--- src/rtl/keypad_pkg.sv ---
// Shared constants and key-map helpers for the 4x3 keypad scanner.
package keypad_pkg;

    localparam int NUM_ROWS = 4;
    localparam int NUM_COLS = 3;

    localparam logic [3:0] KEY_STAR = 4'hA;
    localparam logic [3:0] KEY_HASH = 4'hB;

    typedef logic [1:0] scan_state_t;
    localparam scan_state_t ST_SCAN     = 2'd0;
    localparam scan_state_t ST_DEBOUNCE = 2'd1;
    localparam scan_state_t ST_EMIT     = 2'd2;
    localparam scan_state_t ST_RELEASE  = 2'd3;

    // Key code for a row/column position; row 3 carries '*', '0', '#'.
    function automatic logic [3:0] key_map(input logic [1:0] row, input logic [1:0] col);
        logic [3:0] key;
        key = 4'h0;
        if (row == 2'd3) begin
            case (col)
                2'd0:    key = KEY_STAR;
                2'd1:    key = 4'h0;
                2'd2:    key = KEY_HASH;
                default: key = 4'h0;
            endcase
        end else begin
            key = ({2'b00, row} * 4'd3) + {2'b00, col} + 4'd1;
        end
        return key;
    endfunction

    function automatic logic [1:0] row_index(input logic [3:0] row_n);
        logic [1:0] idx;
        case (row_n)
            4'b1110: idx = 2'd0;
            4'b1101: idx = 2'd1;
            4'b1011: idx = 2'd2;
            4'b0111: idx = 2'd3;
            default: idx = 2'd0;
        endcase
        return idx;
    endfunction

    // Lowest active-low column wins when several are pressed together.
    function automatic logic [1:0] first_low_col(input logic [2:0] col_n);
        logic [1:0] idx;
        if (!col_n[0]) begin
            idx = 2'd0;
        end else if (!col_n[1]) begin
            idx = 2'd1;
        end else if (!col_n[2]) begin
            idx = 2'd2;
        end else begin
            idx = 2'd0;
        end
        return idx;
    endfunction

endpackage

--- src/rtl/keypad_sync.sv ---
// Two-flop synchronizer; idles at all-ones to match pulled-up keypad columns.
module keypad_sync #(
    parameter int WIDTH = 3
) (
    input  logic             clock,
    input  logic             reset_n,
    input  logic [WIDTH-1:0] d,
    output logic [WIDTH-1:0] q
);

    logic [WIDTH-1:0] meta_r;
    logic [WIDTH-1:0] sync_r;

    // Metastability filter chain.
    always_ff @(posedge clock or negedge reset_n) begin
        if (!reset_n) begin
            meta_r <= {WIDTH{1'b1}};
            sync_r <= {WIDTH{1'b1}};
        end else begin
            meta_r <= d;
            sync_r <= meta_r;
        end
    end

    assign q = sync_r;

endmodule

--- src/rtl/keypad_scanner.sv ---
// 4x3 keypad scanner with debounce; one valid pulse per press.
// Define KEYPAD_FUNC_KEYS_EN to let '*' and '#' produce valid pulses.
module keypad_scanner
    import keypad_pkg::*;
#(
    parameter int CLK_DIV      = 1000,
    parameter int DEBOUNCE_CNT = 4
) (
    input  logic       clock,
    input  logic       reset_n,
    input  logic [2:0] col_in,
    output logic [3:0] row_out,
    output logic       valid,
    output logic [3:0] code
);

    localparam int TICK_W = $clog2(CLK_DIV);
    localparam int DEB_W  = $clog2(DEBOUNCE_CNT + 1);
    localparam logic [TICK_W-1:0] TICK_LAST = TICK_W'(CLK_DIV - 1);
    localparam logic [DEB_W-1:0]  DEB_LAST  = DEB_W'(DEBOUNCE_CNT);
    localparam logic [DEB_W-1:0]  DEB_ONE   = DEB_W'(1);

    logic [NUM_COLS-1:0] col_sync_s;
    logic [TICK_W-1:0]   tick_cnt_r;
    logic                tick_s;
    scan_state_t         state_r, state_nxt_s;
    logic [NUM_ROWS-1:0] row_r, row_nxt_s;
    logic [DEB_W-1:0]    deb_cnt_r, deb_nxt_s;
    logic [DEB_W-1:0]    rel_cnt_r, rel_nxt_s;
    logic [2:0]          col_pat_r, col_pat_nxt_s;
    logic [1:0]          col_idx_r, col_idx_nxt_s;
    logic                valid_r, valid_nxt_s;
    logic [3:0]          code_r, code_nxt_s;
    logic [3:0]          key_s;
    logic                func_ok_s;
    logic                emit_ok_s;

    keypad_sync #(.WIDTH(NUM_COLS)) u_col_sync (
        .clock   (clock),
        .reset_n (reset_n),
        .d       (col_in),
        .q       (col_sync_s)
    );

`ifdef KEYPAD_FUNC_KEYS_EN
    assign func_ok_s = 1'b1;
`else
    assign func_ok_s = 1'b0;
`endif

    assign tick_s    = (tick_cnt_r == TICK_LAST);
    assign key_s     = key_map(row_index(row_r), col_idx_r);
    assign emit_ok_s = (key_s < KEY_STAR) | func_ok_s;

    // Scan tick divider, cleared on compare so it never wraps through overflow.
    always_ff @(posedge clock or negedge reset_n) begin
        if (!reset_n) begin
            tick_cnt_r <= {TICK_W{1'b0}};
        end else if (tick_s) begin
            tick_cnt_r <= {TICK_W{1'b0}};
        end else begin
            tick_cnt_r <= tick_cnt_r + TICK_W'(1);
        end
    end

    // Scan / debounce / emit / release next-state and output logic.
    always_comb begin
        state_nxt_s   = state_r;
        row_nxt_s     = row_r;
        deb_nxt_s     = deb_cnt_r;
        rel_nxt_s     = rel_cnt_r;
        col_pat_nxt_s = col_pat_r;
        col_idx_nxt_s = col_idx_r;
        valid_nxt_s   = 1'b0;
        code_nxt_s    = code_r;
        case (state_r)
            ST_SCAN: begin
                if (tick_s && (col_sync_s != 3'b111)) begin
                    col_pat_nxt_s = col_sync_s;
                    col_idx_nxt_s = first_low_col(col_sync_s);
                    deb_nxt_s     = DEB_ONE;
                    if (DEB_LAST == DEB_ONE) begin
                        state_nxt_s = ST_EMIT;
                    end else begin
                        state_nxt_s = ST_DEBOUNCE;
                    end
                end else if (tick_s) begin
                    row_nxt_s = {row_r[2:0], row_r[3]};
                end else begin
                    state_nxt_s = ST_SCAN;
                end
            end
            ST_DEBOUNCE: begin
                if (tick_s && (col_sync_s == col_pat_r)) begin
                    deb_nxt_s = deb_cnt_r + DEB_ONE;
                    if ((deb_cnt_r + DEB_ONE) == DEB_LAST) begin
                        state_nxt_s = ST_EMIT;
                    end else begin
                        state_nxt_s = ST_DEBOUNCE;
                    end
                end else if (tick_s) begin
                    deb_nxt_s   = {DEB_W{1'b0}};
                    state_nxt_s = ST_SCAN;
                end else begin
                    state_nxt_s = ST_DEBOUNCE;
                end
            end
            ST_EMIT: begin
                deb_nxt_s   = {DEB_W{1'b0}};
                rel_nxt_s   = {DEB_W{1'b0}};
                state_nxt_s = ST_RELEASE;
                if (emit_ok_s) begin
                    valid_nxt_s = 1'b1;
                    code_nxt_s  = key_s;
                end else begin
                    valid_nxt_s = 1'b0;
                end
            end
            ST_RELEASE: begin
                if (tick_s && (col_sync_s == 3'b111)) begin
                    if ((rel_cnt_r + DEB_ONE) == DEB_LAST) begin
                        rel_nxt_s   = {DEB_W{1'b0}};
                        state_nxt_s = ST_SCAN;
                    end else begin
                        rel_nxt_s = rel_cnt_r + DEB_ONE;
                    end
                end else if (tick_s) begin
                    rel_nxt_s = {DEB_W{1'b0}};
                end else begin
                    state_nxt_s = ST_RELEASE;
                end
            end
            default: begin
                state_nxt_s = ST_SCAN;
            end
        endcase
    end

    // State and registered outputs.
    always_ff @(posedge clock or negedge reset_n) begin
        if (!reset_n) begin
            state_r   <= ST_SCAN;
            row_r     <= 4'b1110;
            deb_cnt_r <= {DEB_W{1'b0}};
            rel_cnt_r <= {DEB_W{1'b0}};
            col_pat_r <= 3'b111;
            col_idx_r <= 2'd0;
            valid_r   <= 1'b0;
            code_r    <= 4'h0;
        end else begin
            state_r   <= state_nxt_s;
            row_r     <= row_nxt_s;
            deb_cnt_r <= deb_nxt_s;
            rel_cnt_r <= rel_nxt_s;
            col_pat_r <= col_pat_nxt_s;
            col_idx_r <= col_idx_nxt_s;
            valid_r   <= valid_nxt_s;
            code_r    <= code_nxt_s;
        end
    end

    assign row_out = row_r;
    assign valid   = valid_r;
    assign code    = code_r;

endmodule

--- config.mk ---
export PLATFORM = ihp-sg13g2
export DESIGN_NAME = keypad_scanner
export DESIGN_NICKNAME = d
export VERILOG_FILES = /design/src/rtl/keypad_pkg.sv /design/src/rtl/keypad_sync.sv /design/src/rtl/keypad_scanner.sv
export SDC_FILE = /design/constraint.sdc
export NUM_CORES = 1
export LEC_CHECK = 0
export BUFFER_PORTS_ARGS = -buffer_cell sg13g2_buf_1
export CELL_PAD_IN_SITES_DETAIL_PLACEMENT = 0
export CELL_PAD_IN_SITES_GLOBAL_PLACEMENT = 1
export CORE_MARGIN = 18
export CORE_UTILIZATION = 48
export CTS_CLUSTER_SIZE = 8
export DETAILED_ROUTE_END_ITERATION = 12
export GPL_ROUTABILITY_DRIVEN = 0
export HOLD_SLACK_MARGIN = 0.1
export PLACE_DENSITY_LB_ADDON = 0.1
export SYNTH_ARGS = -nofsm -noshare
export SYNTH_HDL_FRONTEND = slang
export SYNTH_SLANG_ARGS = --single-unit
--- constraint.sdc ---
create_clock -name clock -period 1.58 [get_ports clock]
set_clock_uncertainty 0.15 [all_clocks]
set_input_delay 0.079 -clock clock [delete_from_list [all_inputs] [get_ports clock]]
set_output_delay 0.079 -clock clock [all_outputs]
set_load 0.01 [all_outputs]
--- ihp-sg13g2_excerpts/config.mk ---
# From ihp-sg13g2/config.mk (excerpt)
# The design's config.mk overrides what is set with ?=.
export DONT_USE_CELLS += \
sg13g2_lgcp_1 \
sg13g2_sighold \
sg13g2_slgcp_1 \
sg13g2_dfrbp_2
export MIN_ROUTING_LAYER    ?= Metal2
export MAX_ROUTING_LAYER    ?= Metal5
--- ihp-sg13g2_excerpts/tech.lef ---
# From ihp-sg13g2/lef/sg13g2_tech.lef (excerpt)
LAYER Metal1
  TYPE ROUTING ;
  DIRECTION HORIZONTAL ;
  PITCH 0.42 ;
  WIDTH 0.16 ;
END Metal1
LAYER Metal2
  TYPE ROUTING ;
  DIRECTION VERTICAL ;
  PITCH 0.48 ;
  WIDTH 0.20 ;
END Metal2
LAYER Metal3
  TYPE ROUTING ;
  DIRECTION HORIZONTAL ;
  PITCH 0.42 ;
  WIDTH 0.20 ;
END Metal3
LAYER Metal4
  TYPE ROUTING ;
  DIRECTION VERTICAL ;
  PITCH 0.48 ;
  WIDTH 0.20 ;
END Metal4
LAYER Metal5
  TYPE ROUTING ;
  DIRECTION HORIZONTAL ;
  PITCH 0.42 ;
  WIDTH 0.20 ;
END Metal5
# From ihp-sg13g2/lef/sg13g2_stdcell.lef (excerpt)
SITE CoreSite
  CLASS CORE ;
  SIZE 0.48 BY 3.78 ;
END CoreSite
--- ihp-sg13g2_excerpts/setRC.tcl ---
# From ihp-sg13g2/setRC.tcl (excerpt)
# Resistance in kohm and capacitance in pF, per um of wire. Final timing uses extracted values instead.
set_layer_rc -layer Metal2 -resistance 2.53519E-03 -capacitance 1.69121E-04
set_layer_rc -layer Metal3 -resistance 1.54329E-03 -capacitance 1.82832E-04
set_layer_rc -layer Metal4 -resistance 6.31424E-04 -capacitance 1.66454E-04
set_layer_rc -layer Metal5 -resistance 6.84051E-04 -capacitance 8.57431E-05
set_wire_rc -signal -resistance 2.07259E-03 -capacitance 1.73072E-04
set_wire_rc -clock -resistance 2.48603E-03 -capacitance 1.44812E-04
--- ihp-sg13g2_excerpts/cells.lib ---
/* An excerpt, not the whole library; the values are those that the flow read. Cells: for some kinds
   of gate, the type with the most instances after synthesis of the first run. It also covers part
   of the worst setup path after synthesis of the first run. Delay tables are given for some arcs of
   that path, cut to the rows and columns near its slews and loads. Of an arc's conditions, only
   those that set its delay on the path are kept. The other tables are samples, cut to their first
   index points. Other cells, attributes and tables are omitted. */
/* ihp-sg13g2/lib/sg13g2_stdcell_typ_1p20V_25C.lib */
library (sg13g2_stdcell_typ_1p20V_25C) {
  delay_model : table_lookup;
  capacitive_load_unit (1,pf);
  leakage_power_unit : "1pW";
  time_unit : "1ns";
  voltage_unit : "1V";
  nom_temperature : 25;
  nom_voltage : 1.2;
  operating_conditions (sg13g2_stdcell_typ_1p20V_25C) {
    process : 1;
    temperature : 25;
    voltage : 1.2;
  }
  lu_table_template (TIMING_DELAY_7x7ds1) {
    variable_1 : input_net_transition;
    variable_2 : total_output_net_capacitance;
  }
  power_lut_template (passive_POWER_7x1ds1) {
    variable_1 : input_transition_time;
  }
  cell (sg13g2_a21o_1) {
    area : 12.7008;
    pin (X) {
      direction : "output";
      function : "((A1*A2)+B1)";
      timing () {
        related_pin : "B1";
        timing_sense : positive_unate;
        timing_type : combinational;
        when : "(A1 * !A2)";
        cell_rise (TIMING_DELAY_7x7ds1) {
          index_1 ("0.0186, 0.0966, 0.174");
          index_2 ("0.001, 0.0234");
          values ( \
            "0.0528939, 0.119182", \
            "0.0869486, 0.154797", \
            "0.1082, 0.178382" \
          );
        }
      }
    }
    pin (A1) {
      direction : "input";
      capacitance : 0.00271758;
    }
    pin (A2) {
      direction : "input";
      capacitance : 0.00280734;
    }
    pin (B1) {
      direction : "input";
      capacitance : 0.00263163;
    }
  }
  cell (sg13g2_buf_4) {
    area : 14.5152;
    pin (X) {
      direction : "output";
      function : "A";
      timing () {
        related_pin : "A";
        timing_sense : positive_unate;
        timing_type : combinational;
        cell_fall (TIMING_DELAY_7x7ds1) {
          index_1 ("0.0186, 0.0966");
          index_2 ("0.001, 0.0936, 0.156");
          values ( \
            "0.0624446, 0.126646, 0.162059", \
            "0.0998451, 0.165055, 0.200625" \
          );
        }
      }
    }
    pin (A) {
      direction : "input";
      capacitance : 0.00370215;
    }
  }
  cell (sg13g2_dfrbpq_1) {
    area : 48.9888;
    cell_leakage_power : 510.516;
    pin (Q) {
      direction : "output";
      function : "IQ";
      timing () {
        related_pin : "CLK";
        timing_sense : non_unate;
        timing_type : rising_edge;
        cell_rise (TIMING_DELAY_7x7ds1) {
          index_1 ("0.0186, 0.0966");
          index_2 ("0.001, 0.0234");
          values ( \
            "0.156312, 0.221556", \
            "0.193883, 0.259702" \
          );
        }
      }
    }
    pin (CLK) {
      direction : "input";
      capacitance : 0.00276968;
      internal_power () {
        rise_power (passive_POWER_7x1ds1) {
          index_1 ("0.0186, 0.0966, 0.174");
          values ( \
            "0.0110468, 0.0106605, 0.0106869" \
          );
        }
      }
    }
    pin (D) {
      direction : "input";
      capacitance : 0.00141962;
    }
    pin (RESET_B) {
      direction : "input";
      capacitance : 0.00508666;
    }
    ff (IQ,IQN) {
      clear : "RESET_B'";
      clocked_on : "CLK";
      next_state : "D";
    }
  }
  cell (sg13g2_inv_1) {
    area : 5.4432;
    cell_leakage_power : 63.0032;
    pin (Y) {
      direction : "output";
      function : "!(A)";
    }
    pin (A) {
      direction : "input";
      capacitance : 0.00286745;
    }
  }
  cell (sg13g2_nand2_1) {
    area : 7.2576;
    cell_leakage_power : 81.2456;
    pin (Y) {
      direction : "output";
      function : "!(A*B)";
    }
    pin (A) {
      direction : "input";
      capacitance : 0.00288593;
    }
    pin (B) {
      direction : "input";
      capacitance : 0.00297812;
    }
  }
  cell (sg13g2_nand3_1) {
    area : 9.072;
    pin (Y) {
      direction : "output";
      function : "!(A*B*C)";
      timing () {
        related_pin : "A";
        timing_sense : negative_unate;
        timing_type : combinational;
        cell_fall (TIMING_DELAY_7x7ds1) {
          index_1 ("0.0186, 0.0966, 0.174, 0.3294, 0.6408");
          index_2 ("0.001, 0.0234, 0.039");
          values ( \
            "0.0439296, 0.180243, 0.273306", \
            "0.0694206, 0.217081, 0.310674", \
            "0.0856332, 0.252329, 0.347774", \
            "0.108146, 0.311207, 0.416124", \
            "0.140848, 0.401689, 0.527262" \
          );
        }
      }
    }
    pin (A) {
      direction : "input";
      capacitance : 0.00287977;
    }
    pin (B) {
      direction : "input";
      capacitance : 0.00300949;
    }
    pin (C) {
      direction : "input";
      capacitance : 0.00297917;
    }
  }
  cell (sg13g2_nor4_2) {
    area : 21.7728;
    pin (Y) {
      direction : "output";
      function : "!(A+B+C+D)";
      timing () {
        related_pin : "A";
        timing_sense : negative_unate;
        timing_type : combinational;
        cell_rise (TIMING_DELAY_7x7ds1) {
          index_1 ("0.0186, 0.0966, 0.174, 0.3294");
          index_2 ("0.001, 0.0468");
          values ( \
            "0.111204, 0.386114", \
            "0.13666, 0.41212", \
            "0.153314, 0.431654", \
            "0.175937, 0.465974" \
          );
        }
      }
      timing () {
        related_pin : "D";
        timing_sense : negative_unate;
        timing_type : combinational;
        cell_rise (TIMING_DELAY_7x7ds1) {
          index_1 ("0.0186, 0.0966");
          index_2 ("0.001, 0.0468");
          values ( \
            "0.0622659, 0.339914", \
            "0.0865372, 0.365531" \
          );
        }
      }
    }
    pin (A) {
      direction : "input";
      capacitance : 0.00575888;
    }
    pin (B) {
      direction : "input";
      capacitance : 0.00571716;
    }
    pin (C) {
      direction : "input";
      capacitance : 0.00567206;
    }
    pin (D) {
      direction : "input";
      capacitance : 0.00553397;
    }
  }
  cell (sg13g2_o21ai_1) {
    area : 9.072;
    cell_leakage_power : 126.64;
    pin (Y) {
      direction : "output";
      function : "!((A1+A2)*B1)";
    }
    pin (A1) {
      direction : "input";
      capacitance : 0.00337155;
    }
    pin (A2) {
      direction : "input";
      capacitance : 0.0033406;
    }
    pin (B1) {
      direction : "input";
      capacitance : 0.00320963;
    }
  }
}
Yosys cells after proc, flatten, opt, wreduce, memory -nomap -nowiden --
Cells that the tools add are included.
Operators by class: add/sub/neg operators 5, multipliers 1, divide/modulo/power cells 0, $lt $le $gt $ge 1, eq/ne operators 20, shift-type cells 0, muxes and demuxes 25, bitwise operators 1, reduce and logical (&&, ||, !) cells 13
Operators by type and width (count):
- $mux W2 | 10
- $ne A3 B3 Y1 const B | 6
- $mux W3 | 5
- $add A10 B1 Y10 const B | 1
- $eq A10 B10 Y1 const B | 1
- $mux W10 | 1
- $eq A3 B3 Y1 const B | 3
- $pmux W3 S3 | 1
- $reduce_and A3 Y1 | 3
- $eq A2 B2 Y1 const B | 4
- $eq A4 B4 Y1 const B | 2
- $pmux W2 S4 | 1
- $pmux W4 S2 | 1
- $add A3 B1 Y3 const B | 2
- $pmux W2 S3 | 1
- $pmux W3 S2 | 1
- $reduce_and A2 Y1 | 3
- $add A4 B1 Y4 const B | 1
- $add A4 B2 Y4 | 1
- $eq A4 B3 Y1 const B | 1
- $logic_not A2 Y1 | 2
- $lt A4 B4 Y1 const B | 1
- $mul A2 B2 Y4 const B | 1
- $mux W4 | 1
- other kinds (8) | 12
Storage, ports and cells: register bits after elaboration 38, latch bits 0, memory bits (writable) 0, ROM bits 0, input port bits 5, output and inout bits 9, logic and storage cells 77, memories kept 0

Longest topological paths before layout --
Gate-level depths: netlist of the first run.
depth in word-level cells 9, mapped depth 6, depth with buffers taken out 5

By module --
A second synthesis of the first run with hierarchy kept.
Second synthesis, totals: cell total of the unflattened synthesis 217, area total of the unflattened synthesis 3619.4 µm²
By module, submodules not included:
- keypad_scanner | times used 1, cells an instance 205, area an instance 3281.9 µm², seq. area each 1567.6 µm²
- keypad_sync | times used 1, cells an instance 12, area an instance 337.5 µm², seq. area each 293.9 µm²

Least setup slack after synthesis of the first run --
Ideal clock, no wire load.
path kind register -> register, start reg tick_cnt_r[0], end reg col_idx_r[1], setup time 0.117 ns, arrival 0.983 ns, required time 1.313 ns, path slack 0.330 ns, stages on the path, launching flop included 7, buffers on the path 1, period minus slack after synthesis 1.250 ns, path through dfrbpq_1 nand3_1 nor4_2 nand3_1 buf_4 nor4_2 a21o_1
Between the ends: cells in the longest elaborated chain, start to end 3
RTL lines:
- from (decl) | RTL line keypad_scanner.sv:24 | logic [TICK_W-1:0] tick_cnt_r;
- from (signal assigned) | RTL line keypad_scanner.sv:58 | tick_cnt_r <= {TICK_W{1'b0}};
- from (signal assigned) | RTL line keypad_scanner.sv:60 | tick_cnt_r <= {TICK_W{1'b0}};
- from (signal assigned) | RTL line keypad_scanner.sv:62 | tick_cnt_r <= tick_cnt_r + TICK_W'(1);
- $eq A10 B10 Y1 | RTL line keypad_scanner.sv:51 | assign tick_s = (tick_cnt_r == TICK_LAST);
- $logic_and A1 B1 Y1 | RTL line keypad_scanner.sv:78 | if (tick_s && (col_sync_s != 3'b111)) begin
- $reduce_and A2 Y1 (no source line)
- to (signal assigned) | RTL line keypad_scanner.sv:156 | col_idx_r <= col_idx_nxt_s;
- to (decl) | RTL line keypad_scanner.sv:31 | logic [1:0] col_idx_r, col_idx_nxt_s;
No other way between the ends. A chain may end at the register's enable or synchronous reset.

Worst setup path in the final report of the first run --
start reg tick_cnt_r[6], end reg rel_cnt_r[1]
Between the ends: cells in the longest elaborated chain, start to end 4, elaborated cells on any way between the ends 6, those cells by class eq/ne (2); mux (2); reduce/logical (2)
RTL lines:
- $eq A10 B10 Y1 * | RTL line keypad_scanner.sv:51
- $logic_and A1 B1 Y1 | RTL line keypad_scanner.sv:120 | if (tick_s && (col_sync_s == 3'b111)) begin
- $mux W3 / $ne A3 B3 Y1 (equally long branches)
- $pmux W3 S2 / $reduce_and A2 Y1 (equally long branches)
- to (signal assigned) | RTL line keypad_scanner.sv:145 | rel_cnt_r <= {DEB_W{1'b0}};
- to (signal assigned) | RTL line keypad_scanner.sv:154 | rel_cnt_r <= rel_nxt_s;
- to (decl) | RTL line keypad_scanner.sv:29 | logic [DEB_W-1:0] rel_cnt_r, rel_nxt_s;
Every way passes the cells marked *; elsewhere a longest branch is shown, timed or not.

Use of the excerpt's cells after synthesis of the first run --
Instances and area:
- dfrbpq_1 | count 38, total area 1861.6 µm²
- o21ai_1 | count 27, total area 244.9 µm²
- nand2_1 | count 17, total area 123.4 µm²
- inv_1 | count 17, total area 92.5 µm²
- nand3_1 | count 9, total area 81.6 µm²
- a21o_1 | count 4, total area 50.8 µm²
- nor4_2 | count 2, total area 43.5 µm²
- buf_4 | count 1, total area 14.5 µm²
- types not in the excerpt (22) | count 91, total area 957.9 µm²
- total | count 206, total area 3470.8 µm²

Worst setup path after synthesis of the first run, arc by arc --
Ideal clock, no wire load.
Launch: path kind register -> register, launch clock arrival 0.0000 ns
Arcs:
- dfrbpq_1 | timing arc CLK->Q, edge in and out rise->rise, input slew 0.0000 ns, load 0.0171 pF, cell delay 0.1942 ns, arrival at the output 0.1942 ns
- nand3_1 | timing arc A->Y, edge in and out rise->fall, input slew 0.0790 ns, load 0.0142 pF, cell delay 0.1490 ns, arrival at the output 0.3432 ns
- nor4_2 | timing arc A->Y, edge in and out fall->rise, input slew 0.1439 ns, load 0.0178 pF, cell delay 0.2488 ns, arrival at the output 0.5920 ns
- nand3_1 | timing arc A->Y, edge in and out rise->fall, input slew 0.2131 ns, load 0.0036 pF, cell delay 0.1113 ns, arrival at the output 0.7033 ns
- buf_4 | timing arc A->X, edge in and out fall->fall, input slew 0.0861 ns, load 0.0303 pF, cell delay 0.1154 ns, arrival at the output 0.8186 ns
- nor4_2 | timing arc D->Y, edge in and out fall->rise, input slew 0.0396 ns, load 0.0027 pF, cell delay 0.0791 ns, arrival at the output 0.8977 ns
- a21o_1 | timing arc B1->X, edge in and out rise->rise, input slew 0.0897 ns, load 0.0014 pF, cell delay 0.0852 ns, arrival at the output 0.9829 ns
End of the path: arrival 0.9829 ns, required time 1.3128 ns, path slack 0.3299 ns

==> run metrics, run 1 <==
status=complete, no violations; Area Overhead vs Synth=11.9%; Critical Path, Cell by Cell=nand3_1 -> nor4_2 -> buf_1 -> nand4_1 -> nor3_1 -> nand2b_1; Power Density=451 nW/um^2; Mapped Nets=211; first-pass GRT wire length=8840 um; Cell Area, Synth=3470 um^2; first-pass detailed-route iteration total=4; max-fanout violation count=0; chip width=121 um; setup violators final=0; CTS tree=built; top post-synthesis cells by count=dfrbpq_1 (38), o21ai_1 (27), inv_1 (17), nand2_1 (17), nor2_1 (13); critical path startpoint category=flip-flop; Worst-Margin Slew=343 ps; Crit path required time=1540 ps; Pleak=212 nW; maximum VDD drop=2.38 mV; Period Utilization, post-route=92.8%; vias in the first global route=1559; Main synth FF type=dfrbpq_1; Tap Cells=0; fin nets=252; synthesized area per cell=16.8 um^2; Worst Setup SP=tick_cnt_r[6]$_DFF_PN0_; HP Start=rel_cnt_r[2]$_DFFE_PN0P_; clock tree buffer depth=2; critical-path maximum fanout=7; Sum Neg Setup Slack=0 ps; worst-skew pair later-pin latency=220 ps; unrepaired setup endpoints after global routing=false; Critical R2R Launch=tick_cnt_r[6]$_DFF_PN0_; relative slew slack=86.3%; CP Capture Type=flip-flop; Std-Cell Rows=22; final wirelength=5150 um; WL Metal2=2650 um; pin count of the biggest net entering global routing=9; clock root cell=buf_4; Crit Path Class=flip-flop to flip-flop; ant diodes=0; vias per inst=6.11; WL/cell=20.8 um; Final Hold Fails=0; Core Region=7030 um^2; Initial DRC Count=51; Yosys warnings=1; Residual DRC=0; leading post-synthesis cells by cell area=dfrbpq_1 (54%), o21ai_1 (7.1%), nand2_1 (3.6%); Synth Register Bits=38; die height=121 um; Mapped Cells=206; vias=1510; Yosys top cell by area=dfrbpq_1; sequential area share after synthesis=53.6%; post-layout min period=1470 ps; GRT Overall Usage=5.55%; top-count cell post-synth=dfrbpq_1; Multi-input gate area=1450 um^2; Initial Util=49.4%; sequential cell area=1860 um^2; crit-path max cell delay=310 ps; htree depth=3; DR WL Metal3=2400 um; Netlist cell types=30; clock sinks=38; # fillers=390; Crit-path slowest cell=nor4_2; antenna violations before repair=0; Post-DP HPWL=3910 um; Hold Crit Class=flip-flop to flip-flop; post-synth top area share=53.6%; io pins=14; number of port buffers=13; Fmax achieved=682 MHz; Final ANT Viol Nets=0; CP arrival=1420 ps; share of cells above drive strength 1=5.67%; Max-Cap Viols=0; die area=14600 um^2; fin. max-slew vios=0; WL Metal4=94 um; clock slew seen by the registers of the worst setup and hold paths=40 ps; Total Power=1.75 mW; cts bufs inserted=9; gr ovfl total=0
[cell usage in the layout (no fill, tap or decap)]
cell and count:
a21o_1 4, a21oi_1 10, a221oi_1 2, a22oi_1 3, and2_1 2, and3_1 3
and4_1 1, buf_1 30, buf_2 1, buf_4 9, dfrbpq_1 38, dlygate4sd3_1 7
inv_1 19, mux2_1 4, nand2_1 17, nand2_2 1, nand2b_1 12, nand3_1 9
nand4_1 1, nor2_1 13, nor2b_1 2, nor3_1 9, nor4_1 4, nor4_2 2
o21ai_1 27, or2_1 1, or3_1 2, or4_1 1, or4_2 1, xnor2_1 4
xor2_1 8
[critical path: cells and delay by family (launching register included)]
kind | cells | cell delay (ps)
DFF | 1 | 220
and+or+nand+nor | 5 | 770
buffers and inverters | 1 | 210
[sequential cells by signal, summed over array words and instances (netlist names), 3 cells and up]
| name | flops |
|---|---|
| code | 4 |
| col_pat_r | 3 |
| deb_cnt_r | 3 |
| rel_cnt_r | 3 |
| row_out | 4 |
| tick_cnt_r | 10 |
| u_col_sync.meta_r | 3 |
| u_col_sync.q | 3 |
[layout make-up]
cell class,instances,area share (%)
sequential,38,47.9
multi-input combinational,143,37.3
timing repair buffer,38,8.78
clock buffer,9,3.36
inverter,17,2.38
clock inverter,2,0.280
[path summary, 6_finish.rpt]
path / end / depth (start not counted) / slack, ps
min: rel_cnt_r[2]$_DFFE_PN0P_ / 2 / 120
max: rel_cnt_r[1]$_DFFE_PN0P_ / 6 / 110
min reg2reg: rel_cnt_r[2]$_DFFE_PN0P_ / 2 / 120
min in group asynchronous: tick_cnt_r[2]$_DFF_PN0_ / 2 / 380
max in group asynchronous: code[0]$_DFFE_PN0P_ / 4 / 510
max reg2reg: rel_cnt_r[1]$_DFFE_PN0P_ / 6 / 110
[stage by stage]
stage	area [um^2]	hold WS (ps)	utilization, %	std cells	worst slack (ps)
after global routing	3880	135	55.3	247	5.15
after global placement	3630	33.7	51.7	229	166
after floorplan	3470	-20.2	-	206	330
after CTS	3880	122	55.3	247	120
after detailed placement	3630	34.2	51.7	229	137
final	3880	123	55.3	247	113
[logic make-up (layout without fill, tap and decap cells)]
family	Yosys count	count (layout)	synth area share [%]
xor+xnor	12	12	5.02
flops	38	38	53.6
simple gates	81	81	21.7
buf+inv	25	66	4.65
compound gates	46	46	12.9
mux	4	4	2.09
[power breakdown]
group | switching, mW | internal [mW]
Combinational | 0.0185 | 0.0167
Sequential | 0.00387 | 1.29
Clock | 0.210 | 0.212
[timing repair]
item	CTS	global route
endpoints found under the hold margin	11	0
setup buffers	0	0
hold buffers	7	0
gates resized for setup	0	0
[layer usage]
metal   part of all wire, %  global-route usage, %  vias up
Metal1                    -                      -      820
Metal2                   51                   13.2      678
Metal3                   47                   9.39       12
Metal4                  1.8                      0        0
Metal5                    0                      0        -
No activity file was read; power rests on OpenSTA's default activity.
==> run 2, diff against run 1 <==
--- a/config.mk
+++ b/config.mk
@@ -8,6 +8,7 @@
 export BUFFER_PORTS_ARGS = -buffer_cell sg13g2_buf_1
 export CELL_PAD_IN_SITES_DETAIL_PLACEMENT = 0
 export CELL_PAD_IN_SITES_GLOBAL_PLACEMENT = 1
+export CORE_ASPECT_RATIO = 1.2
 export CORE_MARGIN = 18
 export CORE_UTILIZATION = 48
 export CTS_CLUSTER_SIZE = 8
==> run metrics, run 2 (synthesis gave the netlist of run 1 again) <==
setup violators final=0 (unchanged); antenna violations before repair=0 (unchanged); die height=129 um (+6.7%); htree depth=3 (unchanged); Initial Util=49.5% (+0.10 points); Power Density=452 nW/um^2 (+0.16%); CP Capture Type=flip-flop; Std-Cell Rows=24 (+9.1%); first-pass GRT wire length=8840 um (unchanged); fin. max-slew vios=0 (unchanged); first-pass detailed-route iteration total=5 (+1); vias in the first global route=1517 (-2.7%); CP arrival=1370 ps (-50 ps); P_int=1.52 mW (about the same); DP Cell Count=229 (unchanged); Residual DRC=0 (unchanged); clock sinks=38 (unchanged); Area Overhead vs Synth=12.0% (about the same); vias per inst=6.15 (+0.66%); Reg power frac=73.7% (-0.2 points); ant diodes=0 (unchanged); unrepaired setup endpoints after global routing=false; post-layout min period=1420 ps (-43.7 ps); number of port buffers=13 (unchanged); fin nets=252 (unchanged); Top reg by flops=tick_cnt_r; WL/cell=21.1 um (+1.4%); critical-path maximum fanout=8 (+1); Post-DP HPWL=3880 um (-0.72%); share of cells above drive strength 1=6.48% (+0.81 points); io pins=14 (unchanged); Gate power share=2.0% (about the same); status=complete, no violations; Pleak=210 nW (-1.0%); max reg flops=10 (unchanged); Total Power=1.76 mW (+0.26%); Initial DRC Count=120 (+140%); sw frac=13.4% (+0.19 points); CTS tree=built; Max-Cap Viols=0 (unchanged); Crit path required time=1530 ps (about the same); Tap Cells=0 (unchanged); Psw=0.236 mW (+1.7%); Worst-Margin Slew=292 ps (-51.4 ps); most frequent cells in the layout=dfrbpq_1 (38), buf_1 (28), o21ai_1 (27); die area=14700 um^2 (+0.17%); clock slew seen by the registers of the worst setup and hold paths=40 ps (about the same); Hold Crit Class=flip-flop to flip-flop; Crit Path Class=flip-flop to flip-flop; Clk pwr share=24.3% (+0.2 points); Sum Neg Setup Slack=0 ps (unchanged); gr ovfl total=0 (unchanged); critical path startpoint category=flip-flop; pin count of the biggest net entering global routing=9 (unchanged); Core Region=7010 um^2 (-0.21%); relative slew slack=88.4% (+2.0 points); final wirelength=5220 um (+1.4%); clock root cell=buf_4; max-fanout violation count=0 (unchanged); vias=1520 (+0.66%); worst-skew pair later-pin latency=220 ps (about the same); # fillers=400 (+2.6%); Fmax achieved=703 MHz (+3.1%); Final ANT Viol Nets=0 (unchanged); maximum VDD drop=3.05 mV (+28%); clock tree buffer depth=2 (unchanged); cts bufs inserted=9 (unchanged); Final Hold Fails=0 (unchanged); post-CTS setup buffers=0 (unchanged); Non-Filler Instances=247 (unchanged); chip width=114 um (-6.1%); Period Utilization, post-route=90.1% (-2.8 points); GRT Overall Usage=5.55% (about the same); commonest non-fill, non-tap cell in the layout=dfrbpq_1
[run 2: per-layer routing]
metal | vias up | wire, um | track usage [%]
Metal1 | 821 | - | -
Metal2 | 650 | 2990 | 15.8
Metal3 | 47 | 1970 | 7.46
Metal4 | 2 | 238 | 0
Metal5 | - | 20 | 0
[run 2: path summary, 6_finish.rpt]
path	startpoint	endpoint	slack, ps	cells past startpoint
max	tick_cnt_r[6]$_DFF_PN0_	rel_cnt_r[1]$_DFFE_PN0P_	160	6
min	rel_cnt_r[2]$_DFFE_PN0P_	rel_cnt_r[2]$_DFFE_PN0P_	130	2
max reg2reg	tick_cnt_r[6]$_DFF_PN0_	rel_cnt_r[1]$_DFFE_PN0P_	160	6
min reg2reg	rel_cnt_r[2]$_DFFE_PN0P_	rel_cnt_r[2]$_DFFE_PN0P_	130	2
max in group asynchronous	reset_n	col_pat_r[0]$_DFFE_PN1P_	510	4
min in group asynchronous	reset_n	tick_cnt_r[5]$_DFF_PN0_	390	2
[run 2: power by group through the flow]
stage               Sequential, mW  Clock [mW]  Combinational (mW)
detailed placement            1.31           0              0.0256
CTS                           1.29       0.440              0.0360
global route                  1.29       0.479              0.0397
global placement              1.31           0              0.0249
floorplan                     1.31           0             0.00627
finish                        1.29       0.426              0.0356
[run 2: critical path, cell delays in order (launching register included)]
cell and delay [ps]:
dfrbpq_1 220, nand3_1 180, nor4_2 260, buf_2 190, nand4_1 120, nor3_1 100, nand2b_1 90
[run 2: cell type report]
| cell class | instances | area [um^2] | share of cell area (%) |
|---|---|---|---|
| flip-flops and latches | 38 | 1860 | 47.9 |
| repair buffers | 38 | 345 | 8.87 |
| clock buffers | 9 | 131 | 3.36 |
| multi-input cells | 143 | 1450 | 37.2 |
| inverters | 17 | 92.5 | 2.38 |
| clock inverters | 2 | 10.9 | 0.280 |
[run 2: what timing repair did]
action                                  in CTS  in global routing
endpoints found under the hold margin       10                  0
hold buffers                                 7                  0
endpoints found under the setup margin       0                  4
gates resized for setup                      0                  1
[run 2: metrics by stage]
stage                     area (um^2)  util (%)  hold slack, ps  setup slack [ps]
after floorplan                  3470         -           -20.2               330
after global placement           3630      51.8            34.0               165
after global routing             3890      55.5             143              28.0
final                            3890      55.5             128               157
after detailed placement         3630      51.8            37.9              92.7
after CTS                        3890      55.4             129              75.0
